### config.mk
export PLATFORM = asap7
export DESIGN_NAME = i8080_tx
export DESIGN_NICKNAME = d
export VERILOG_FILES = /design/src/rtl/i8080_pkg.sv /design/src/rtl/i8080_tx.sv
export SDC_FILE = /design/constraint.sdc
export NUM_CORES = 1
export LEC_CHECK = 0
export ABC_AREA = 1
export BUFFER_PORTS_ARGS = -buffer_cell BUFx2_ASAP7_75t_R
export CAP_MARGIN = 15
export CELL_PAD_IN_SITES_DETAIL_PLACEMENT = 1
export CELL_PAD_IN_SITES_GLOBAL_PLACEMENT = 1
export CORE_ASPECT_RATIO = 1.5
export CORE_MARGIN = 1
export CORE_UTILIZATION = 43
export CORNER = TC
export CTS_CLUSTER_SIZE = 10
export DETAILED_ROUTE_END_ITERATION = 10
export PLACE_DENSITY_LB_ADDON = 0.1
export SYNTH_ARGS = -nofsm -noshare
export SYNTH_HDL_FRONTEND = slang
export SYNTH_SLANG_ARGS = --single-unit
### constraint.sdc
# times in ps, capacitances in fF
create_clock -name clk -period 380 [get_ports clk]
set_input_delay 76 -clock clk [delete_from_list [all_inputs] [get_ports clk]]
set_output_delay 76 -clock clk [all_outputs]
set_load 2 [all_outputs]
### src/rtl/i8080_pkg.sv
`default_nettype none
// ==================================================================
// i8080_pkg : state encoding and timing defaults for i8080_tx
// Revision  : 1.0
// ==================================================================
package i8080_pkg;

  localparam int CNT_W       = 8;
  localparam int DEF_DATA_W  = 16;
  localparam int DEF_T_SETUP = 1;
  localparam int DEF_T_WRL   = 2;
  localparam int DEF_T_WRH   = 2;

  typedef enum logic [1:0] {
    IDLE    = 2'd0,
    SETUP   = 2'd1,
    WR_LOW  = 2'd2,
    WR_HIGH = 2'd3
  } state_t;

  // The phase counter runs len-1 .. 0, so a phase of len cycles loads len-1.
  function automatic logic [CNT_W-1:0] phase_load(input int len);
    return CNT_W'(len - 1);
  endfunction

endpackage
`default_nettype wire

### src/rtl/i8080_tx.sv
`default_nettype none
// ==================================================================
// i8080_tx : i8080 write-only parallel transmitter with registered outputs
// Revision : 1.0
// ==================================================================
module i8080_tx
  import i8080_pkg::*;
#(
  parameter int DATA_W  = DEF_DATA_W,
  parameter int T_SETUP = DEF_T_SETUP,
  parameter int T_WRL   = DEF_T_WRL,
  parameter int T_WRH   = DEF_T_WRH
) (
  input  logic              clk,
  input  logic              reset,
  input  logic              in_valid,
  input  logic              in_dc,
  input  logic [DATA_W-1:0] in_data,
  output logic              in_ready,
  output logic              csx,
  output logic              dcx,
  output logic              wrx,
  output logic [DATA_W-1:0] db,
  output logic              busy,
  output logic              done
);

  localparam logic [CNT_W-1:0] c_setup_ld = phase_load(T_SETUP);
  localparam logic [CNT_W-1:0] c_wrl_ld   = phase_load(T_WRL);
  localparam logic [CNT_W-1:0] c_wrh_ld   = phase_load(T_WRH);

  state_t            state_q, state_d;
  logic [CNT_W-1:0]  cnt_q, cnt_d;
  logic              csx_q, csx_d;
  logic              dcx_q, dcx_d;
  logic              wrx_q, wrx_d;
  logic [DATA_W-1:0] db_q, db_d;
  logic              busy_q, busy_d;
  logic              done_q, done_d;
  logic              in_ready_q, in_ready_d;
  logic              w_accept;

  assign w_accept = in_valid & in_ready_q;

  always_comb begin
    state_d = state_q;
    cnt_d   = cnt_q;
    csx_d   = csx_q;
    dcx_d   = dcx_q;
    wrx_d   = wrx_q;
    db_d    = db_q;
    done_d  = 1'b0;

    case (state_q)
      IDLE: begin
        csx_d = 1'b1;
        wrx_d = 1'b1;
        if (w_accept) begin
          state_d = SETUP;
          cnt_d   = c_setup_ld;
          csx_d   = 1'b0;
          dcx_d   = in_dc;
          db_d    = in_data;
        end
      end
      SETUP: begin
        if (cnt_q == '0) begin
          state_d = WR_LOW;
          cnt_d   = c_wrl_ld;
          wrx_d   = 1'b0;
        end else begin
          cnt_d = cnt_q - 1'b1;
        end
      end
      WR_LOW: begin
        if (cnt_q == '0) begin
          state_d = WR_HIGH;
          cnt_d   = c_wrh_ld;
          wrx_d   = 1'b1;
          done_d  = 1'b1;
        end else begin
          cnt_d = cnt_q - 1'b1;
        end
      end
      WR_HIGH: begin
        if (cnt_q != '0) begin
          cnt_d = cnt_q - 1'b1;
        end else if (w_accept) begin
          // Back-to-back word: chip select stays asserted through the burst.
          state_d = SETUP;
          cnt_d   = c_setup_ld;
          dcx_d   = in_dc;
          db_d    = in_data;
        end else begin
          state_d = IDLE;
          csx_d   = 1'b1;
        end
      end
      default: begin
        state_d = IDLE;
        cnt_d   = '0;
        csx_d   = 1'b1;
        wrx_d   = 1'b1;
      end
    endcase

    // Ready is registered, so it is derived from where the FSM is headed.
    busy_d     = (state_d != IDLE);
    in_ready_d = (state_d == IDLE) || ((state_d == WR_HIGH) && (cnt_d == '0));
  end

  always_ff @(posedge clk or posedge reset) begin
    if (reset) begin
      state_q    <= IDLE;
      cnt_q      <= '0;
      csx_q      <= 1'b1;
      dcx_q      <= 1'b1;
      wrx_q      <= 1'b1;
      db_q       <= '0;
      busy_q     <= 1'b0;
      done_q     <= 1'b0;
      in_ready_q <= 1'b0;
    end else begin
      state_q    <= state_d;
      cnt_q      <= cnt_d;
      csx_q      <= csx_d;
      dcx_q      <= dcx_d;
      wrx_q      <= wrx_d;
      db_q       <= db_d;
      busy_q     <= busy_d;
      done_q     <= done_d;
      in_ready_q <= in_ready_d;
    end
  end

  assign in_ready = in_ready_q;
  assign csx      = csx_q;
  assign dcx      = dcx_q;
  assign wrx      = wrx_q;
  assign db       = db_q;
  assign busy     = busy_q;
  assign done     = done_q;

endmodule
`default_nettype wire

### Word-level counts from Yosys, hierarchy flattened

Cells that the tools add are included.

| word-level totals | value |
|---|---|
| memories | 0 |
| word-level logic and storage cells | 58 |
| output and inout port bits | 22 |
| bits in writable memories | 0 |
| memory bits (read-only) | 0 |
| bits in latches | 0 |
| register bits after elaboration | 32 |
| bits of input ports | 20 |

| operators by class | value |
|---|---|
| add/sub/neg operators | 1 |
| shift operators | 0 |
| div/mod/pow operators | 0 |
| equality and inequality tests | 8 |
| reductions and logical operators | 14 |
| multiply operators | 0 |
| bitwise gates (word level) | 1 |
| mux-type cells | 25 |
| $lt $le $gt $ge | 0 |

Operator list:

| operator | number |
|---|---|
| $mux 16 | 2 |
| $pmux 16 s2 | 1 |
| $mux 8 | 3 |
| $pmux 8 s3 | 1 |
| $logic_not 8->1 | 2 |
| $mux 1 | 10 |
| $mux 2 | 4 |
| $ne 2x2->1 const B | 4 |
| $pmux 2 s4 | 1 |
| $reduce_bool 8->1 | 1 |
| $sub 8x1->8 const B | 1 |
| $eq 2x2->1 const B | 3 |
| $reduce_and 3->1 | 2 |
| $logic_not 2->1 | 2 |
| $pmux 1 s2 | 2 |
| $reduce_bool 2->1 | 2 |
| $pmux 1 s3 | 1 |
| $reduce_bool 3->1 | 1 |
| $eq 2x1->1 const B | 1 |
| $reduce_and 2->1 | 1 |
| $reduce_or 2->1 | 1 |
| $and 1x1->1 | 1 |
| $logic_and 1x1->1 | 1 |
| $logic_or 1x1->1 | 1 |

### Depth between registers and ports, before layout

Gate-level depths: netlist (run 1).

| depth | value |
|---|---|
| depth after elaboration | 7 |
| depth in mapped cells | 10 |
| depth with buffers taken out | 9 |

### Worst setup path after synthesis (run 1)

Ideal clock, no wire load.

| path | value |
|---|---|
| kind | reg2reg |
| start point | register cnt_q[4] |
| end point | register db_q[0], in the netlist db[0] |
| arrival | 259.2 ps |
| path slack | 102.0 ps |
| stages on the path, launching flop included | 8 |
| period minus slack after synthesis | 278.0 ps |
| setup time | 18.8 ps |
| data required time | 361.2 ps |
| path buffers | 2 |
| cell sequence | DFFASRHQNx1 -> NAND2x1 -> NOR2x1 -> NAND3x1 -> AO21x1 -> BUFx3 -> BUFx3 -> OA21x2 |

| on the way | value |
|---|---|
| longest elaborated chain between the ends | 3 |

RTL lines:

| element | RTL line | source |
|---|---|---|
| start: declaration | i8080_tx.sv:33 | `logic [CNT_W-1:0] cnt_q, cnt_d;` |
| start signal: assignment | i8080_tx.sv:125 | `cnt_q <= cnt_d;` |
| $reduce_bool 8->1 | i8080_tx.sv:86 | `if (cnt_q != '0) begin` |
| $ne 2x2->1 (no source line) | - |  |
| $reduce_and 2->1 (no source line) | - |  |
| end signal: assignment | i8080_tx.sv:119 | `db_q <= '0;` |
| end signal: assignment | i8080_tx.sv:129 | `db_q <= db_d;` |
| end: declaration | i8080_tx.sv:37 | `logic [DATA_W-1:0] db_q, db_d;` |

Every way passes these cells.
A chain may end at the register's enable or synchronous reset.

### Worst setup path in the final report (run 1)

| path | value |
|---|---|
| start point | register cnt_q[0] |
| end point | register db_q[11], in the netlist db[11] |

Same word-level chain as after synthesis.

==> results.txt, run 1 <==
Status -> complete, no violations
Async S/R FF share, synth -> 1.00
RSZ-0062 raised after global routing -> no
Dpl hpwl -> 381 um
Ports -> 42
Clock group share of total power -> 0.135
Avg WL per Cell -> 1.44 um
WL M3 -> 256 um
M4 Usage GRT -> 0.0228
DIE WIDTH -> 8.22 um
TritonCTS clock tree -> done
Commonest non-fill, non-tap cells in the layout -> INVx1, BUFx2, DFFASRHQNx1, TIEHIx1, NAND2x1
Vias per std cell -> 5.05
Crit Path Max Fanout -> 34
Post-Synthesis Cells -> 183
Nets -> 279
CP Capture Type -> flop
Initial Util -> 0.442
Core area -> 56.5 um^2
Rows -> 34
CP startpoint kind -> flop
Clock root buffer -> BUFx2
Final min period -> 307 ps
CP required -> 414 ps
Commonest register cell after synthesis -> DFFASRHQNx1
CP arrival -> 341 ps
Largest net degree at the start of global routing -> 35
Switch share -> 0.413
Yosys reg bits -> 32
DR iter-0 viols -> 6
Routed Antenna Nets -> 0
Sequential fraction of the synthesis area -> 0.486
M4 wire length -> 29 um
Register area -> 12.1 um^2
Slew Limit Fails -> 0
Area of the multi-input gates -> 10.2 um^2
Final Cycle Share -> 0.807
Yosys warnings -> 1
Vias in the first global route -> 1796
Netlist cell types -> 20
Port Buffers -> 41
Ratio of cells with drive above 1 in the final layout -> 0.308
RePlAce Congestion -> 0.532
Clock buffer depth -> 2
Aggregate routed wire length -> 473 um
Pwr/cell area -> 18100 mW/mm^2
Global-route wire length before repair -> 786 um
Hold Path Class -> in -> reg
Max-cap viol count -> 0
Max VDD drop -> 0.00304 V
Final setup violation count -> 0
Initial DRT Pass Iterations -> 2
M3 usage -> 0.154
Mapped cell area -> 25.0 um^2
Final instance area -> 31.9 um^2
Ant diodes -> 0
Crit Path Class -> reg -> reg
Mapped Avg Cell Area -> 0.136 um^2
DIE AREA -> 93.1 um^2
Post_cts resized -> 0
Cells after DPL -> 320
Clock sinks -> 32
Grt peak-use layer -> M3
Hold-fix buffers at CTS -> 0
Least-Margin Pin Slew -> 141 ps
Core Util, Final -> 0.564
Filler Cells Inserted -> 444
GRT Resource Usage Total -> 0.0674
Worst-path clk slew -> 31 ps
Gr ovfl total -> 0
GR Util M2 -> 0.121
NetSw -> 238 uW
M2 wire length -> 158 um
# Post-CTS Setup Buffers -> 0
Rel. slew slack -> 0.558
Comb power frac -> 0.517
Cell internal pwr -> 339 uW
Skew final -> 4.02 ps
Hold Vio Cnt, Final -> 0
Cell Area, Placed -> 30.9 um^2
Post-layout instance count excluding filler cells -> 328
Area grow syn2layout -> 27.7%
Worst-Skew Late Latency -> 51 ps
Vias -> 1656
Reg power frac -> 0.348
Die height -> 11.3 um
Post-route DRC -> 0
Fin Setup TNS -> 0 ps
Lkg Pwr -> 0.0205 uW
CTS buffer count -> 5
Max Clk Rate -> 3260 MHz
CTS H-tree depth -> 2
critical path, cell delays in order, from the launching register on:
cell and delay, ps:
DFFASRHQNx1 90, NAND2x2 35, NOR2x2 36, NAND3x1 31, AO21x1 25, BUFx6f 36
OA21x2 31
synth_stat cells (all sizes together) (2+ instances only):
| cell | instances | area (um^2) |
|---|---|---|
| INV | 46 | 2.01 |
| XOR2 | 2 | 0.321 |
| OA21 | 19 | 1.94 |
| NAND2 | 33 | 3.00 |
| BUF | 5 | 0.583 |
| DFFASRHQN | 32 | 12.1 |
| AO21 | 6 | 0.525 |
| AOI21 | 9 | 1.05 |
| NOR2 | 12 | 1.22 |
| NAND3 | 3 | 0.481 |
| OAI21 | 6 | 0.700 |
| AND2 | 2 | 0.175 |
| AND3 | 5 | 0.437 |
power groups by stage:
| stage | clock network (uW) | logic [uW] | registers [uW] |
|---|---|---|---|
| 2_1_floorplan | 0 | 250 | 197 |
| 3_3_place_gp | 0 | 297 | 204 |
| 3_5_place_dp | 0 | 300 | 205 |
| 4_1_cts | 79.6 | 301 | 202 |
| 5_1_grt | 81.7 | 315 | 205 |
| 6_report | 77.9 | 298 | 201 |
final cells by class:
type / count / area share
inverters: 46 / 0.0631
repair buffers: 43 / 0.101
tie cells: 32 / 0.0439
well taps: 68 / 0.0622
flip-flops and latches: 32 / 0.380
clock buffers: 8 / 0.0297
multi-input cells: 99 / 0.320
routing by layer:
metal	up-vias	share of wire
M3	62	0.54
M5	0	0.059
M2	895	0.33
M4	33	0.061
M6	0	0
M7	-	0
M1	666	-
final timing paths:
| check | to | slack (ps) | cells after the start | startpoint |
|---|---|---|---|---|
| max in group asynchronous | cnt_q[6]$_DFF_PP0_ | 233 | 3 | reset |
| min in group asynchronous | db[15]$_DFFE_PP0P_ | 53 | 2 | reset |
| hold / removal | db[6]$_DFFE_PP0P_ | 41 | 2 | in_data[6] |
| setup / recovery | db[11]$_DFFE_PP0P_ | 73 | 6 | cnt_q[0]$_DFF_PP0_ |
| hold reg to reg | csx$_DFFE_PP1P_ | 69 | 2 | csx$_DFFE_PP1P_ |
| setup reg to reg | db[11]$_DFFE_PP0P_ | 73 | 6 | cnt_q[0]$_DFF_PP0_ |
cell families after synthesis:
group,count (synthesis),share of synthesized area
buffers and inverters,51,0.104
AND/OR/NAND/NOR,55,0.213
other,1,0.00175
XOR/XNOR,3,0.0193
AO/OA/AOI/OAI,41,0.176
flip-flops,32,0.486
state kept, by name (all words and copies together), names as in the netlist:
name,count
busy,1
cnt_q,8
csx,1
db,16
dcx,1
done,1
in_ready,1
state_q,2
wrx,1
through the flow:
step	hold slack [ps]	setup slack (ps)	power, uW
2_1_floorplan	66.4	102	447
3_5_place_dp	70.2	78.8	505
4_1_cts	39.8	74.4	582
6_report	41.4	73.3	577
5_1_grt	37.6	61.5	601
3_3_place_gp	69.4	82.6	501
Note: power is estimated with default switching activity, not from simulation.
==> inputs of run 2 (changes only) <==
Settings changed: CORE_UTILIZATION 43 to 39.
Clock period 380 ps to 260 ps, I/O delays scaled along.
==> run 2 against run 1 <==
Against the previous run: the flow now finishes with violations (negative setup slack); first-iteration DRC count shrank 33%; clock power increased by 9.4%; hold slack worse by 21 ps; utilization fell by 1.1 points; design area is 6.3% higher; die area grew 8.1%; clock skew is 0.82 ps higher; cell count up 7.3%; flip-flop and latch count did not move; maximum frequency increased by 17%; via count is 4.7% higher; critical endpoint is now in_ready$_DFF_PP0_.
==> results.txt, run 2 (synthesis results as in run 1) <==
Worst-Skew Late Latency -> 50 ps (about the same)
Vias -> 1734 (+4.7%)
Max FFs per register -> 16 (unchanged)
Port Buffers -> 41 (unchanged)
Final Cycle Share -> 1.01 (+0.200)
Slew Limit Fails -> 0 (unchanged)
Commonest non-fill, non-tap cell in the layout -> BUFx2
Final setup violation count -> 1 (+1)
Avg WL per Cell -> 1.39 um (-3.5%)
Hold Path Class -> in -> reg
Post-route setup slack -> -1.97 ps (-75.3 ps)
Hold path start -> in_data[10]
CP arrival -> 308 ps (-33 ps)
Cell Chain, Critical Path -> NAND2x1, NOR2x2, AOI21x1, INVx1, NOR2x1, AOI21x1, NAND3x1, OAI21x1
Worst setup path start -> cnt_q[2]$_DFF_PP0_
Initial DRT Pass Iterations -> 2 (unchanged)
Core Util, Final -> 0.554 (-0.0107)
Final min period -> 262 ps (-44.7 ps)
Switch share -> 0.405 (-0.00740)
Largest net degree at the start of global routing -> 35 (unchanged)
Routed Antenna Nets -> 0 (unchanged)
Skew final -> 4.84 ps (+0.816 ps)
Status -> finished with violations
Cell internal pwr -> 530 uW (+56%)
NetSw -> 361 uW (+52%)
Clock buffer depth -> 2 (unchanged)
Least-Margin Pin Slew -> 127 ps (-14.2 ps)
WHS Path Cells -> 2 (unchanged)
Final instance area -> 33.9 um^2 (+6.3%)
Clock group share of total power -> 0.096 (-0.039)
Dpl ws -> -6.25 ps (-85.0 ps)
Die height -> 11.8 um (+4.1%)
Gr ovfl total -> 0 (unchanged)
Max Clk Rate -> 3820 MHz (+17%)
FF-to-FF path depth -> 8 (+2)
Rel. slew slack -> 0.602 (+0.0443)
Post-route DRC -> 0 (unchanged)
CP max stage delay -> 67 ps (-22 ps)
CTS buffer count -> 5 (unchanged)
Rows -> 35 (+2.9%)
Vias per std cell -> 4.93 (-2.4%)
Clock sinks -> 32 (unchanged)
Max-cap viol count -> 0 (unchanged)
Max VDD drop -> 0.00388 V (+28%)
Worst-path clk slew -> 29 ps (-3 ps)
CTS H-tree depth -> 2 (unchanged)
Worst hold slack -> 20.0 ps (-21.4 ps)
Comb power frac -> 0.585 (+0.068)
Crit Path Max Fanout -> 7 (-79%)
Ant diodes -> 0 (unchanged)
DIE AREA -> 101 um^2 (+8.1%)
CP startpoint kind -> flop
Vias in the first global route -> 1760 (-2.0%)
Cells after DPL -> 337 (+5.3%)
Core area -> 61.2 um^2 (+8.4%)
Ports -> 42 (unchanged)
Ratio of cells with drive above 1 in the final layout -> 0.369 (+0.0611)
Worst r2r src -> cnt_q[2]$_DFF_PP0_
Pwr/cell area -> 26300 mW/mm^2 (+45%)
RSZ-0062 raised after global routing -> yes
DIE WIDTH -> 8.53 um (+3.8%)
CP max stage cell -> DFFASRHQNx1
Lkg Pwr -> 0.0237 uW (+16%)
RePlAce Congestion -> 0.533 (+0.11%)
Commonest non-fill, non-tap cells in the layout -> BUFx2, INVx1, DFFASRHQNx1, TIEHIx1, NAND2x1
Filler Cells Inserted -> 483 (+8.8%)
Hold Vio Cnt, Final -> 0 (unchanged)
CP Capture Type -> flop
CP required -> 306 ps (-109 ps)
Post-layout instance count excluding filler cells -> 352 (+7.3%)
TritonCTS clock tree -> done
Global-route wire length before repair -> 789 um (+0.38%)
DR iter-0 viols -> 4 (-2)
Initial Util -> 0.408 (-0.0341)
Clock root buffer -> BUFx2
Nets -> 302 (+8.2%)
Area grow syn2layout -> 35.8%
Aggregate routed wire length -> 490 um (+3.6%)
Cell Area, Placed -> 32.4 um^2 (+4.6%)
Dpl hpwl -> 392 um (+2.9%)
Crit Path Class -> reg -> reg
GRT Resource Usage Total -> 0.0633 (-0.00418)
Failing checks -> negative setup slack
CP dominant cell by count -> AOI21x1
Reg power frac -> 0.319 (-0.029)
[run 2: cell count changes in the layout (fill, tap and decap cells not counted)]
cell    before  now
NOR2x2       3    4
AND2x2       2    1
AO21x2       0    1
BUFx2       46   47
NOR2x1       9    8
AO21x1       6    5
BUFx3        1   23
BUFx8        1    0
AND2x4       0    1
[run 2: cell type report]
cell class,instances,area (um^2),share of cell area
Tie cell,32,1.40,0.0413
Sequential cell,32,12.1,0.358
Inverter,46,2.01,0.0594
Multi-Input combinational cell,99,10.3,0.305
Clock buffer,7,0.642,0.0189
Tap cell,70,2.04,0.0602
Timing Repair Buffer,66,5.35,0.158
[run 2: worst paths after layout]
path / end / slack (ps)
setup / recovery: in_ready$_DFF_PP0_ / -2
hold / removal: db[10]$_DFFE_PP0P_ / 20
setup reg to reg: in_ready$_DFF_PP0_ / -2
hold reg to reg: csx$_DFFE_PP1P_ / 67
max in group asynchronous: cnt_q[1]$_DFF_PP0_ / 154
min in group asynchronous: done$_DFF_PP0_ / 25
[run 2: per-layer routing]
metal | vias to the layer above | routed length (um) | track usage
M1 | 711 | - | -
M2 | 927 | 157 | 0.117
M3 | 71 | 269 | 0.146
M4 | 25 | 38 | 0.0201
M5 | 0 | 25 | 0.0229
M6 | 0 | 0 | 0
M7 | - | 0 | 0
[run 2: power groups by stage]
stage	logic [uW]	clock network (uW)	registers, uW
finish	522	85.2	285
detailed placement	502	0	290
global placement	497	0	289
CTS	519	87.1	285
floorplan	369	0	289
global route	551	91.8	289
[run 2: critical path, delay by kind of cell, from the launching register on]
kind                   cells  cell delay, ps
buffers and inverters      1              24
AND/OR/NAND/NOR            4              96
AO/OA/AOI/OAI              3              70
flip-flops                 1              67
[run 2: repair_timing]
action	CTS	global route
endpoints found under the setup margin	18	20
setup buffers	5	2
hold buffers	0	0
cloned	0	1
pin swaps	3	5
resized for setup	1	5
[run 2: metrics by stage]
| stage | power (uW) | setup TNS, ps |
|---|---|---|
| 2_1_floorplan | 658 | -175 |
| 3_3_place_gp | 786 | -28.7 |
| 3_5_place_dp | 792 | -93.5 |
| 4_1_cts | 891 | -2.10 |
| 5_1_grt | 932 | -20.1 |
| 6_report | 892 | -1.97 |
